--- src/rtl/tt_pkg.sv ---
// Shared definitions for the truth-table capture block: sizes, FSM states and
// the rule mapping the FUT input pattern onto a truth-table bit index.
package tt_pkg;

  localparam int N_IN    = 7;
  localparam int TT_BITS = 128;
  localparam int CNT_W   = 8;

  localparam logic [N_IN-1:0] LAST_PATTERN = 7'h7F;

  typedef enum logic [1:0] {
    IDLE   = 2'd0,
    DRIVE  = 2'd1,
    SAMPLE = 2'd2,
    HOLD   = 2'd3
  } state_t;

  // Table bit for pattern x is simply its binary value {x6..x0}.
  function automatic logic [N_IN-1:0] tt_index(input logic [N_IN-1:0] pattern);
    return pattern;
  endfunction

endpackage

--- src/rtl/truth_table_capture.sv ---
// Walks all 128 input patterns of a 7-input function under test, sampling its
// output into a truth table and on-set count, then holds the result for a consumer.
module truth_table_capture
  import tt_pkg::*;
#(
  parameter int SETTLE = 0
) (
  input  logic               clk,
  input  logic               rst_n,
  input  logic               start,
  output logic               busy,
  output logic [N_IN-1:0]    x,
  input  logic               f,
  output logic [TT_BITS-1:0] tt,
  output logic [CNT_W-1:0]   ones,
  output logic               tt_valid,
  input  logic               tt_ready
);

  localparam int unsigned  SETTLE_M1   = (SETTLE > 0) ? SETTLE - 1 : 0;
  localparam logic [3:0]   SETTLE_LAST = 4'(SETTLE_M1);
  localparam state_t       AFTER_DRIVE = (SETTLE == 0) ? SAMPLE : DRIVE;

  state_t               state_q, state_d;
  logic [N_IN-1:0]      x_q, x_d;
  logic [TT_BITS-1:0]   tt_q, tt_d;
  logic [CNT_W-1:0]     ones_q, ones_d;
  logic [3:0]           settle_q, settle_d;

  always_comb begin
    state_d  = state_q;
    x_d      = x_q;
    tt_d     = tt_q;
    ones_d   = ones_q;
    settle_d = settle_q;

    case (state_q)
      IDLE: begin
        if (start) begin
          x_d      = '0;
          tt_d     = '0;
          ones_d   = '0;
          settle_d = '0;
          state_d  = AFTER_DRIVE;
        end
      end

      DRIVE: begin
        if (settle_q == SETTLE_LAST) begin
          settle_d = '0;
          state_d  = SAMPLE;
        end else begin
          settle_d = settle_q + 4'd1;
        end
      end

      SAMPLE: begin
        tt_d[tt_index(x_q)] = f;
        ones_d              = ones_q + CNT_W'(f);
        if (x_q == LAST_PATTERN) begin
          state_d = HOLD;
        end else begin
          x_d     = x_q + 7'd1;
          state_d = AFTER_DRIVE;
        end
      end

      HOLD: begin
        // A ready completes the handshake; a simultaneous start is dropped.
        if (tt_ready) begin
          state_d = IDLE;
        end
      end

      default: begin
        state_d = IDLE;
      end
    endcase
  end

  always_ff @(posedge clk) begin
    if (!rst_n) begin
      state_q  <= IDLE;
      x_q      <= '0;
      tt_q     <= '0;
      ones_q   <= '0;
      settle_q <= '0;
    end else begin
      state_q  <= state_d;
      x_q      <= x_d;
      tt_q     <= tt_d;
      ones_q   <= ones_d;
      settle_q <= settle_d;
    end
  end

  assign busy     = (state_q == DRIVE) || (state_q == SAMPLE);
  assign tt_valid = (state_q == HOLD);
  assign x        = x_q;
  assign tt       = tt_q;
  assign ones     = ones_q;

endmodule

--- config.mk ---
export PLATFORM = asap7
export DESIGN_NAME = truth_table_capture
export DESIGN_NICKNAME = d
export VERILOG_FILES = /design/src/rtl/tt_pkg.sv /design/src/rtl/truth_table_capture.sv
export SDC_FILE = /design/constraint.sdc
export NUM_CORES = 1
export LEC_CHECK = 0
export ABC_CLOCK_PERIOD_IN_PS = 267
export BUFFER_PORTS_ARGS = -buffer_cell BUFx4_ASAP7_75t_R
export CORE_MARGIN = 2
export CORE_UTILIZATION = 35
export CORNER = TC
export DETAILED_ROUTE_END_ITERATION = 10
export PLACE_DENSITY_LB_ADDON = 0.25
export SETUP_SLACK_MARGIN = 2.0
export SLEW_MARGIN = 10
export SYNTH_ARGS = -nofsm -noshare
export SYNTH_HDL_FRONTEND = slang
export SYNTH_SLANG_ARGS = --single-unit
--- constraint.sdc ---
# times in ps, capacitances in fF
create_clock -name clk -period 267 [get_ports clk]
set_clock_uncertainty 15 [all_clocks]
set_input_delay 40.05 -clock clk [delete_from_list [all_inputs] [get_ports clk]]
set_output_delay 40.05 -clock clk [all_outputs]
set_load 3 [all_outputs]
--- asap7_excerpts/config.mk ---
# Some lines of asap7/config.mk
# The design's config.mk overrides what is set with ?=.
export DONT_USE_CELLS          = *x1p*_ASAP7* *xp*_ASAP7*
export DONT_USE_CELLS          += SDF* ICG*
export IO_PLACER_H             ?= M4
export IO_PLACER_V             ?= M5
export MIN_ROUTING_LAYER       ?= M2
export MIN_CLK_ROUTING_LAYER   ?= M4
export MAX_ROUTING_LAYER       ?= M7
--- asap7_excerpts/tech.lef ---
# Some lines of asap7/lef/asap7_tech_1x_201209.lef
LAYER M2
  TYPE ROUTING ;
  DIRECTION HORIZONTAL ;
  WIDTH 0.018 ;
  PITCH 0.045 0.036 ;
END M2
LAYER M3
  TYPE ROUTING ;
  DIRECTION VERTICAL ;
  PITCH 0.036 ;
  WIDTH 0.018 ;
END M3
LAYER M4
  TYPE ROUTING ;
  DIRECTION HORIZONTAL ;
  PITCH 0.048 ;
  WIDTH 0.024 ;
END M4
LAYER M5
  TYPE ROUTING ;
  DIRECTION VERTICAL ;
  PITCH 0.048 ;
  WIDTH 0.024 ;
END M5
LAYER M6
  TYPE ROUTING ;
  DIRECTION HORIZONTAL ;
  PITCH 0.064 ;
  WIDTH 0.032 ;
END M6
LAYER M7
  TYPE ROUTING ;
  DIRECTION VERTICAL ;
  PITCH 0.064 ;
  WIDTH 0.032 ;
  TYPE ROUTING ;
  DIRECTION VERTICAL ;
END M7
# Some lines of asap7/lef/asap7sc7p5t_28_R_1x_220121a.lef
SITE asap7sc7p5t
  CLASS CORE ;
  SIZE 0.054 BY 0.270 ;
END asap7sc7p5t
--- asap7_excerpts/setRC.tcl ---
# Some lines of asap7/setRC.tcl
# kohm/um and fF/um, for estimates until the routed wires are extracted.
set_layer_rc -layer M2 -resistance 4.62311E-02 -capacitance 1.84542E-01
set_layer_rc -layer M3 -resistance 3.63251E-02 -capacitance 1.53955E-01
set_layer_rc -layer M4 -resistance 2.03083E-02 -capacitance 1.89434E-01
set_layer_rc -layer M5 -resistance 1.93005E-02 -capacitance 1.71593E-01
set_layer_rc -layer M6 -resistance 1.18619E-02 -capacitance 1.76146E-01
set_layer_rc -layer M7 -resistance 1.25311E-02 -capacitance 1.47030E-01
set_wire_rc -signal -resistance 3.23151E-02 -capacitance 1.73323E-01
set_wire_rc -clock -resistance 5.13971E-02 -capacitance 1.44549E-01
--- asap7_excerpts/cells.lib ---
/* Parts of the Liberty data used for synthesis and timing (excerpt, values as in the source). It
   holds, for a selection of cell families, the type with the most instances after synthesis of run
   1. It also covers part of the worst setup path after layout of run 1. Delay tables are given for
   some arcs of that path, cut to the rows and columns near its slews and loads. Of an arc's
   conditions, only those that set its delay on the path are kept. All files have the units and
   conditions of the first. Other cells, attributes and tables are omitted. */
/* asap7/lib/NLDM/asap7sc7p5t_INVBUF_RVT_TT_nldm_220122.lib.gz */
library (asap7sc7p5t_INVBUF_RVT_TT_nldm_211120) {
  delay_model : table_lookup;
  capacitive_load_unit (1,ff);
  leakage_power_unit : "1pW";
  time_unit : "1ps";
  voltage_unit : "1V";
  input_threshold_pct_fall : 50;
  input_threshold_pct_rise : 50;
  nom_temperature : 25;
  nom_voltage : 0.7;
  output_threshold_pct_fall : 50;
  output_threshold_pct_rise : 50;
  slew_lower_threshold_pct_fall : 10;
  slew_lower_threshold_pct_rise : 10;
  slew_upper_threshold_pct_fall : 90;
  slew_upper_threshold_pct_rise : 90;
  operating_conditions (PVT_0P7V_25C) {
    process : 1;
    temperature : 25;
    voltage : 0.7;
  }
  lu_table_template (delay_template_7x7_x1) {
    variable_1 : input_net_transition;
    variable_2 : total_output_net_capacitance;
  }
  cell (BUFx3_ASAP7_75t_R) {
    area : 0.08748;
    pin (Y) {
      direction : output;
      function : "A";
      timing () {
        related_pin : "A";
        timing_sense : positive_unate;
        timing_type : combinational;
        cell_fall (delay_template_7x7_x1) {
          index_1 ("20, 40");
          index_2 ("1.44, 2.88");
          values ( \
            "22.0225, 24.2364", \
            "28.2286, 30.5576" \
          );
        }
      }
    }
    pin (A) {
      direction : input;
      capacitance : 0.62959;
    }
  }
  cell (BUFx6f_ASAP7_75t_R) {
    area : 0.1458;
    pin (Y) {
      direction : output;
      function : "A";
      timing () {
        related_pin : "A";
        timing_sense : positive_unate;
        timing_type : combinational;
        cell_rise (delay_template_7x7_x1) {
          index_1 ("20, 40, 80, 160");
          index_2 ("2.88, 5.76, 11.52");
          values ( \
            "19.7255, 22.1322, 26.3731", \
            "24.7103, 27.1907, 31.4782", \
            "31.5073, 34.1041, 38.4662", \
            "40.4254, 43.3018, 47.886" \
          );
        }
        cell_fall (delay_template_7x7_x1) {
          index_1 ("5, 10");
          index_2 ("5.76, 11.52");
          values ( \
            "18.1043, 21.8641", \
            "19.9362, 23.7036" \
          );
        }
      }
    }
    pin (A) {
      direction : input;
      capacitance : 1.20287;
    }
  }
  cell (INVx1_ASAP7_75t_R) {
    area : 0.04374;
    leakage_power () {
      value : 51.1588;
    }
    pin (Y) {
      direction : output;
      function : "!A";
    }
    pin (A) {
      direction : input;
      capacitance : 0.619928;
    }
  }
}
/* asap7/lib/NLDM/asap7sc7p5t_OA_RVT_TT_nldm_211120.lib.gz */
library (asap7sc7p5t_OA_RVT_TT_nldm_211120) {
  lu_table_template (delay_template_7x7_x1) {
    variable_1 : input_net_transition;
    variable_2 : total_output_net_capacitance;
  }
  cell (OA31x2_ASAP7_75t_R) {
    area : 0.2187;
    pin (Y) {
      direction : output;
      function : "(A1 * B1) + (A2 * B1) + (A3 * B1)";
      timing () {
        related_pin : "B1";
        timing_sense : positive_unate;
        timing_type : combinational;
        when : "(A1 * !A2 * !A3)";
        cell_rise (delay_template_7x7_x1) {
          index_1 ("5, 10");
          index_2 ("1.44, 2.88");
          values ( \
            "28.0152, 32.0195", \
            "29.2704, 33.29" \
          );
        }
      }
    }
    pin (A1) {
      direction : input;
      capacitance : 0.881756;
    }
    pin (A2) {
      direction : input;
      capacitance : 0.886317;
    }
    pin (A3) {
      direction : input;
      capacitance : 1.06364;
    }
    pin (B1) {
      direction : input;
      capacitance : 0.5018;
    }
  }
}
/* asap7/lib/NLDM/asap7sc7p5t_SEQ_RVT_TT_nldm_220123.lib */
library (asap7sc7p5t_SEQ_RVT_TT_nldm_220123) {
  lu_table_template (delay_template_7x7) {
    variable_1 : input_net_transition;
    variable_2 : total_output_net_capacitance;
  }
  cell (DFFHQNx1_ASAP7_75t_R) {
    area : 0.2916;
    leakage_power () {
      value : 229.737;
    }
    pin (QN) {
      direction : output;
      function : "IQN";
      timing () {
        related_pin : "CLK";
        timing_sense : non_unate;
        timing_type : rising_edge;
        cell_fall (delay_template_7x7) {
          index_1 ("10, 20, 40");
          index_2 ("0.72, 1.44, 2.88");
          values ( \
            "47.1353, 52.3665, 60.6831", \
            "50.4067, 55.6394, 63.9543", \
            "56.0443, 61.2689, 69.5821" \
          );
        }
      }
    }
    pin (CLK) {
      direction : input;
      capacitance : 0.474736;
    }
    pin (D) {
      direction : input;
      capacitance : 0.558822;
    }
    ff (IQN,IQNN) {
      clocked_on : "CLK";
      next_state : "!D";
    }
  }
}
/* asap7/lib/NLDM/asap7sc7p5t_SIMPLE_RVT_TT_nldm_211120.lib.gz */
library (asap7sc7p5t_SIMPLE_RVT_TT_nldm_211120) {
  lu_table_template (delay_template_7x7_x1) {
    variable_1 : input_net_transition;
    variable_2 : total_output_net_capacitance;
  }
  cell (AND2x2_ASAP7_75t_R) {
    area : 0.08748;
    leakage_power () {
      value : 149.786;
    }
    pin (Y) {
      direction : output;
      function : "(A * B)";
    }
    pin (A) {
      direction : input;
      capacitance : 0.483326;
    }
    pin (B) {
      direction : input;
      capacitance : 0.526322;
    }
  }
  cell (AND2x4_ASAP7_75t_R) {
    area : 0.1458;
    pin (Y) {
      direction : output;
      function : "(A * B)";
      timing () {
        related_pin : "A";
        timing_sense : positive_unate;
        timing_type : combinational;
        cell_rise (delay_template_7x7_x1) {
          index_1 ("10, 20");
          index_2 ("2.88, 5.76");
          values ( \
            "20.2724, 23.8726", \
            "22.5396, 26.1256" \
          );
        }
      }
    }
    pin (A) {
      direction : input;
      capacitance : 1.02282;
    }
    pin (B) {
      direction : input;
      capacitance : 0.986417;
    }
  }
  cell (NAND3x2_ASAP7_75t_R) {
    area : 0.2916;
    pin (Y) {
      direction : output;
      function : "(!A) + (!B) + (!C)";
      timing () {
        related_pin : "A";
        timing_sense : negative_unate;
        timing_type : combinational;
        cell_rise (delay_template_7x7_x1) {
          index_1 ("10, 20");
          index_2 ("5.76, 11.52, 23.04");
          values ( \
            "20.9829, 32.7412, 55.7795", \
            "24.4955, 36.3726, 59.4762" \
          );
        }
      }
    }
    pin (A) {
      direction : input;
      capacitance : 2.64384;
    }
    pin (B) {
      direction : input;
      capacitance : 2.58437;
    }
    pin (C) {
      direction : input;
      capacitance : 2.38467;
    }
  }
}
**The excerpt's cells in the synthesized netlist of run 1**

Instances and area:

| library cell | number | area of all instances (sq um) |
|---|---|---|
| AND2x2 | 162 | 14.172 |
| DFFHQNx1 | 149 | 43.448 |
| INVx1 | 141 | 6.167 |
| OA31x2 | 93 | 20.339 |
| BUFx3 | 32 | 2.799 |
| BUFx6f | 12 | 1.750 |
| NAND3x2 | 1 | 0.292 |
| AND2x4 | 1 | 0.146 |
| types not in the excerpt (26) | 456 | 44.513 |
| total | 1047 | 133.626 |

**Cell delays on the worst setup path of the routed design of run 1**

Extracted parasitics: loads include the wires, and delays are computed at the effective capacitance, not at the whole load.

- Kind: register -> register
- Clock arrival at the launching flip-flop: 85.3 ps

Arc by arc:

| library cell | arc | edge in and out | wire delay to the input (ps) | slew at the input (ps) | load (fF) | cell delay (ps) |
|---|---|---|---|---|---|---|
| DFFHQNx1 | CLK -> QN | rise -> fall | 0.0 | 17.5 | 1.45 | 54.9 |
| BUFx3 | A -> Y | fall -> fall | 0.1 | 25.0 | 1.93 | 24.3 |
| BUFx6f | A -> Y | fall -> fall | 0.1 | 9.5 | 6.15 | 19.8 |
| NAND3x2 | A -> Y | fall -> rise | 0.8 | 12.2 | 6.54 | 23.0 |
| BUFx6f | A -> Y | rise -> rise | 0.6 | 44.0 | 9.74 | 29.3 |
| BUFx6f | A -> Y | rise -> rise | 1.4 | 22.0 | 2.46 | 19.8 |
| BUFx12f | A -> Y | rise -> rise | 0.2 | 8.3 | 8.09 | 15.8 |
| AND2x4 | A -> Y | rise -> rise | 4.7 | 19.2 | 0.68 | 19.6 |
| OA31x2 | B1 -> Y | rise -> rise | 0.1 | 7.1 | 0.69 | 26.4 |
| OA21x2 | A2 -> Y | rise -> rise | 0.1 | 10.2 | 0.67 | 20.0 |

- Data arrival time: 346.5 ps
- Data required time: 324.1 ps
- Slack: -22.3 ps

==> results of run 1 <==
-- power breakdown --
group | total (mW) | switching (mW) | internal, mW
Clock | 0.691 | 0.289 | 0.402
Combinational | 0.175 | 0.0959 | 0.0785
Sequential | 0.664 | 0.00127 | 0.663
-- routing by layer --
layer | wire length [um] | vias up | track usage
M4 | 378 | 135 | 0.0289
M1 | - | 4007 | -
M2 | 1580 | 5837 | 0.182
M6 | 8 | 0 | 0
M3 | 1960 | 601 | 0.165
M7 | 0 | - | 0.000803
M5 | 168 | 2 | 0.0254
-- through the flow --
| stage | hold slack (ps) | util | setup slack, ps | power [mW] | TNS, ps |
|---|---|---|---|---|---|
| floorplan | 35.6 | - | 0.959 | 0.777 | 0 |
| global placement | 50.2 | 0.419 | -1.16 | 0.810 | -1.71 |
| detailed placement | 49.8 | 0.419 | -3.04 | 0.810 | -6.23 |
| CTS | 1.38 | 0.451 | -20.3 | 1.50 | -604 |
| global route | 3.47 | 0.475 | -29.7 | 1.56 | -1625 |
| finish | 7.29 | 0.475 | -22.3 | 1.53 | -722 |
-- worst max path at each step --
stage | start | end | slack, ps | cells past startpoint
3_5_place_dp | x[5] | tt[106] | -3 | 5
4_1_cts | state_q[0] | busy | -20 | 4
2_1_floorplan | state_q[0] | tt[10] | 1 | 7
5_1_grt | state_q[1] | tt[29] | -30 | 9
6_report | state_q[1] | tt[29] | -22 | 9
3_3_place_gp | x[2] | tt[66] | -1 | 5
-- state kept, by name, indices dropped and copies added, names as in the netlist --
register  count
ones          8
settle_q      4
state_q       2
tt          128
x             7
-- synth_stat cells (16+ instances only) --
cell type | n | share of area
AND2x2 | 162 | 0.11
DFFHQNx1 | 149 | 0.33
INVx1 | 141 | 0.046
OA21x2 | 135 | 0.10
OA31x2 | 93 | 0.15
BUFx2 | 73 | 0.040
AND3x1 | 72 | 0.047
AND4x1 | 35 | 0.027
BUFx3 | 32 | 0.021
OA211x2 | 27 | 0.024
OR3x1 | 22 | 0.014
AOI211x1 | 16 | 0.021
-- logic make-up (layout without fill, tap and decap cells) --
logic type      Yosys count  in the layout  share of synthesized area
compound gates          289            289                      0.317
buf+inv                 270            516                      0.127
flops                   149            149                      0.325
simple gates            338            339                      0.230
xor+xnor                  1              1                    0.00120
-- worst reg2reg max path, delay by kind of cell, from the launching register on --
kind / cells / stage delay (ps)
flops: 1 / 55
compound gates: 2 / 47
simple gates: 2 / 48
buf+inv: 5 / 111
-- cell type report --
type / count / share of cell area
inverter: 151 / 0.0400
sequential: 149 / 0.246
clock inverter: 6 / 0.00461
clock buffer: 25 / 0.0284
multi-input combinational: 629 / 0.428
tap: 142 / 0.0234
timing repair buffer: 334 / 0.230
-- timing repair --
item,in CTS,in global routing
cloned,7,18
hold buffers,6,1
setup buffers,26,28
gates resized for setup,65,117
pin swaps,12,77
setup endpoints to repair,27,150
endpoints found under the hold margin,11,1
==> load_flow_metrics.sql, run 1 <==
INSERT INTO impl_metrics (metric_group, metric, value, unit) VALUES
('min_path', 'min_path_type', 'primary input to flip-flop', ''),
('min_path', 'holdPathEnd', 'state_q[0]', ''),
('setup_path', 'kind_of_start_point_of_the_critical_path', 'flip-flop', ''),
('route', 'routed-via-count', '10600', ''),
('placement', 'hpwlAfterDp', '2.80', 'mm'),
('final_layout', 'multi_input_area', '75.7', 'um2'),
('placement', 'place.detailed.instances', '1325', ''),
('route', 'totalWireLength', '4.10', 'mm'),
('pwr', 'vdd_drop_max', '4.46', 'mV'),
('grt', 'via_count_of_the_first_global_routing_pass', '9225', ''),
('timing', 'slew_violations', '0', ''),
('floorplan', 'die_h', '23.5', 'um'),
('run_status', 'status', 'finished, violations left', ''),
('timing', 'setup-violations-final', '106', ''),
('floorplan', 'core_region_area', '373', 'um2'),
('timing', 'final_hold_viol_count', '0', ''),
('setup_path', 'timing.reg2reg.setup_slack', '-22', 'ps'),
('run_status', 'violations', 'setup timing', ''),
('cts', 'htree_num_levels', '4', ''),
('cts', 'path_clk_slew', '17', 'ps'),
('run', 'max-cap-violations', '0', ''),
('placement', 'count_of_input_and_output_buffers', '149', ''),
('route', 'drt-vias-per-instance', '7.37', ''),
('final_layout', 'nFillCells', '1797', ''),
('logic_synthesis', 'synth_async_sr_flop_share', '0', ''),
('cts', 'cts_inserted_buffers', '17', ''),
('timing', 'post-route-period-util', '1.08', ''),
('floorplan', 'placementRows', '71', ''),
('cts', 'sink_count_of_the_clock_tree', '149', ''),
('min_path', 'worst_hold_path_cells', '5', ''),
('timing', 'tightest_slew', '105', 'ps'),
('final_layout', 'area_growth_syn_to_layout', '32.4', '%'),
('setup_path', 'cp_cell_sequence', 'BUFx3 -> BUFx6f -> NAND3x2 -> BUFx6f -> BUFx6f -> BUFx12f -> AND2x4 -> OA31x2 -> OA21x2', ''),
('logic_synthesis', 'synth_seq_cells', '149', ''),
('placement', 'detailed_place.area', '156', 'um2'),
('final_layout', 'final_layout_size_suffix_gt1_frac', '0.638', ''),
('setup_path', 'number_of_cell_instances_on_the_worst_register_to_register_path', '9', ''),
('setup_path', 'critPathKind', 'flip-flop to flip-flop', ''),
('logic_synthesis', 'synth_ff_type', 'DFFHQNx1', ''),
('final_layout', 'mostFrequentLayoutCells', '148 x DFFHQNx1, 142 x AND2x2, 141 x BUFx4, 137 x INVx1, 135 x OA21x2', ''),
('setup_path', 'critPathMostFrequentCell', 'BUFx6f', ''),
('logic_synthesis', 'post_synth_num_cell_types', '34', ''),
('setup_path', 'critical_path.endpoint_type', 'flip-flop', ''),
('setup_path', 'r2r-start', 'state_q[1]', ''),
('logic_synthesis', 'synth_area', '134', 'um2'),
('timing', 'maxSlewHeadroom', '0.672', ''),
('route', 'drt-initial-drc-count', '230', ''),
('setup_path', 'crit_buf_inv', '5', ''),
('final_layout', 'layout.area.seq', '43.5', 'um2'),
('floorplan', 'floorplan.initialDensity', '0.359', ''),
('pwr', 'pwr_density_cell', '8650', 'mW/mm2'),
('placement', 'place_congestion', '0.576', ''),
('logic_synthesis', 'synth_cells', '1047', ''),
('cts', 'cts-root-to-sink-buffers', '2', ''),
('timing', 'finalWorstPathRequiredPeriod', '289', 'ps'),
('setup_path', 'worstReg2RegEnd', 'tt[29]', ''),
('timing', 'setup_repair_after_global_routing_missed_its_margin', 'yes', ''),
('grt', 'track_usage', '0.0827', ''),
('floorplan', 'top_level_ports', '150', ''),
('route', 'detail_route.wl_per_cell', '2.85', 'um'),
('cts', 'clkLatencyLatePin', '87', 'ps'),
('logic_synthesis', 'yosysWarnings', '1', ''),
('setup_path', 'critPathMaxStageDelay', '55', 'ps'),
('timing', 'timing.final.ws_setup', '-22.3', 'ps'),
('cts', 'clockRootBuffer', 'BUFx4', ''),
('setup_path', 'crit_path_max_fanout', '6', ''),
('final_layout', 'fin_area', '177', 'um2'),
('timing', 'fmax', '3460', 'MHz'),
('route', 'number_of_remaining_drc_errors', '0', ''),
('final_layout', 'layoutNonFillerInstCount', '1436', ''),
('final_layout', 'antenna_cells_inserted', '0', '');
(Power assumes the default switching activity.)
==> inputs of run 2 (changes only) <==
--- a/config.mk
+++ b/config.mk
@@ -12,6 +12,7 @@
 export CORNER = TC
 export DETAILED_ROUTE_END_ITERATION = 10
 export PLACE_DENSITY_LB_ADDON = 0.25
+export REMOVE_ABC_BUFFERS = 1
 export SETUP_SLACK_MARGIN = 2.0
 export SLEW_MARGIN = 10
 export SYNTH_ARGS = -nofsm -noshare
==> load_flow_metrics.sql, run 2 (synthesis gave the netlist of run 1 again) <==
INSERT INTO impl_metrics (metric_group, metric, value, unit) VALUES
('run_status', 'status', 'finished, violations left', ''),
('run_status', 'violations', 'setup timing', ''),
('timing', 'tightest_slew', '115', 'ps'),
('final_layout', 'final_layout_size_suffix_gt1_frac', '0.621', ''),
('floorplan', 'core_region_area', '373', 'um2'),
('route', 'ant_nets', '0', ''),
('final_layout', 'layout.area.seq', '43.5', 'um2'),
('grt', 'via_count_of_the_first_global_routing_pass', '9235', ''),
('pwr', 'vdd_drop_max', '4.86', 'mV'),
('floorplan', 'die_h', '23.5', 'um'),
('pwr', 'power_frac_seq', '0.413', ''),
('pwr', 'pwr-share-comb', '0.103', ''),
('final_layout', 'antenna_cells_inserted', '0', ''),
('pwr', 'totalPowerFinal', '1.61', 'mW'),
('route', 'detail_route.wl_per_cell', '2.77', 'um'),
('timing', 'setup-violations-final', '133', ''),
('cts', 'cts_inserted_buffers', '17', ''),
('cts', 'cts_tree', 'done', ''),
('min_path', 'min_path_type', 'primary input to flip-flop', ''),
('cts', 'sink_count_of_the_clock_tree', '149', ''),
('final_layout', 'multi_input_area', '73.8', 'um2'),
('timing', 'finalWorstPathRequiredPeriod', '293', 'ps'),
('floorplan', 'placementRows', '71', ''),
('grt', 'global_route_wire_length_before_repair', '5.60', 'mm'),
('route', 'drt-vias-per-instance', '7.48', ''),
('timing', 'timing.final.ws_setup', '-25.9', 'ps'),
('timing', 'timing.setup.tns', '-1716', 'ps'),
('grt', 'track_usage', '0.0815', ''),
('setup_path', 'arrival', '350', 'ps'),
('pwr', 'clock_power_share', '0.484', ''),
('final_layout', 'fin_area', '171', 'um2'),
('final_layout', 'area_growth_syn_to_layout', '28.0', '%'),
('pwr', 'static_leakage', '209', 'nW'),
('grt', 'grt_overflow', '0', ''),
('final_layout', 'mostFrequentLayoutCells', '162 x AND2x2, 147 x DFFHQNx1, 146 x BUFx4, 139 x INVx1, 135 x OA21x2', ''),
('timing', 'maxSlewHeadroom', '0.642', ''),
('timing', 'final.hold.worst_slack', '6.00', 'ps'),
('setup_path', 'critPathKind', 'flip-flop to flip-flop', ''),
('final_layout', 'nets', '1259', ''),
('floorplan', 'die_w', '23.5', 'um'),
('setup_path', 'crit_path_max_fanout', '19', ''),
('pwr', 'p_int', '1.22', 'mW'),
('cts', 'clockRootBuffer', 'BUFx4', ''),
('setup_path', 'kind_of_start_point_of_the_critical_path', 'flip-flop', ''),
('timing', 'slew_violations', '0', ''),
('grt', 'pin_count_of_the_biggest_net_entering_global_routing', '69', ''),
('cts', 'htree_num_levels', '4', ''),
('placement', 'hpwlAfterDp', '2.73', 'mm'),
('timing', 'fmax', '3410', 'MHz'),
('setup_path', 'critical_path.endpoint_type', 'flip-flop', ''),
('cts', 'cts-root-to-sink-buffers', '2', ''),
('setup_path', 'required', '324', 'ps'),
('cts', 'path_clk_slew', '17', 'ps'),
('route', 'firstDrtPassIters', '4', ''),
('pwr', 'p_sw', '386', 'uW'),
('run', 'max-cap-violations', '0', ''),
('floorplan', 'top_level_ports', '150', ''),
('pwr', 'pwr_density_cell', '9400', 'mW/mm2'),
('cts', 'clkLatencyLatePin', '87', 'ps'),
('route', 'totalWireLength', '3.90', 'mm'),
('route', 'number_of_remaining_drc_errors', '0', ''),
('route', 'routed-via-count', '10500', ''),
('placement', 'count_of_input_and_output_buffers', '149', ''),
('route', 'drt-initial-drc-count', '222', ''),
('final_layout', 'layout.cells.most_common', 'AND2x2', ''),
('placement', 'detailed_place.area', '155', 'um2'),
('floorplan', 'floorplan.initialDensity', '0.359', ''),
('timing', 'setup_repair_after_global_routing_missed_its_margin', 'yes', ''),
('timing', 'final_hold_viol_count', '0', ''),
('final_layout', 'nFillCells', '1839', ''),
('placement', 'place_congestion', '0.565', ''),
('final_layout', 'largest_reg_flops', '128', ''),
('pwr', 'p_sw_frac', '0.240', ''),
('timing', 'post-route-period-util', '1.10', ''),
('floorplan', 'die_area', '554', 'um2');
[run 2: changes by cell type in the layout (fill, tap and decap cells not counted), sizes merged]
cell	change
BUF	-27
AND2	-1
INV	+1
[run 2: worst paths after layout]
check | startpoint | endpoint | slack (ps) | cells past startpoint
max | state_q[1] | tt[26] | -26 | 9
min | tt_ready | state_q[0] | 6 | 5
max reg2reg | state_q[1] | tt[26] | -26 | 9
min reg2reg | tt[75] | tt[75] | 55 | 2
[run 2: layout make-up]
type                       instances  area share
clock buffer                      25      0.0345
clock inverter                     7     0.00546
inverter                         151      0.0410
multi-input combinational        628       0.431
sequential                       149       0.254
tap                              142      0.0242
timing repair buffer             307       0.209
[run 2: critical path: stages, from the launching register on]
cell	delay, ps
DFFHQNx1	57
BUFx6f	23
BUFx3	23
NAND3x2	18
BUFx6f	26
BUFx6f	20
BUFx16f	21
AND2x2	21
OA31x2	26
OA21x2	21
[run 2: timing repair]
| action | CTS | global route |
|---|---|---|
| hold buffers | 7 | 0 |
| gates cloned | 5 | 6 |
| hold endpoints to repair | 14 | 0 |
| pin swaps | 13 | 8 |
| setup buffers | 35 | 10 |
| setup endpoints to repair | 27 | 143 |
| gates resized for setup | 42 | 26 |
[run 2: metrics by stage]
step                      setup slack [ps]  utilization  cells
after floorplan                       -424            -    928
after global placement              -0.893        0.415   1314
after detailed placement             -1.12        0.415   1314
after CTS                            -29.0        0.452   1393
after global routing                 -36.0        0.459   1409
final                                -25.9        0.459   1409
[run 2: layer usage]
| metal | vias to the layer above | GRT usage | wire, um |
|---|---|---|---|
| M1 | 3951 | - | - |
| M2 | 5801 | 0.187 | 1580 |
| M3 | 658 | 0.160 | 1850 |
| M4 | 136 | 0.0300 | 355 |
| M5 | 0 | 0.0191 | 120 |
| M6 | 0 | 0 | 0 |
| M7 | - | 0 | 0 |
[run 2: power groups by stage]
stage	logic [mW]	clock network [mW]	registers, mW
global placement	0.123	0	0.688
detailed placement	0.123	0	0.688
finish	0.165	0.778	0.664
global route	0.171	0.806	0.663
CTS	0.150	0.784	0.665
floorplan	0.0547	0	0.690
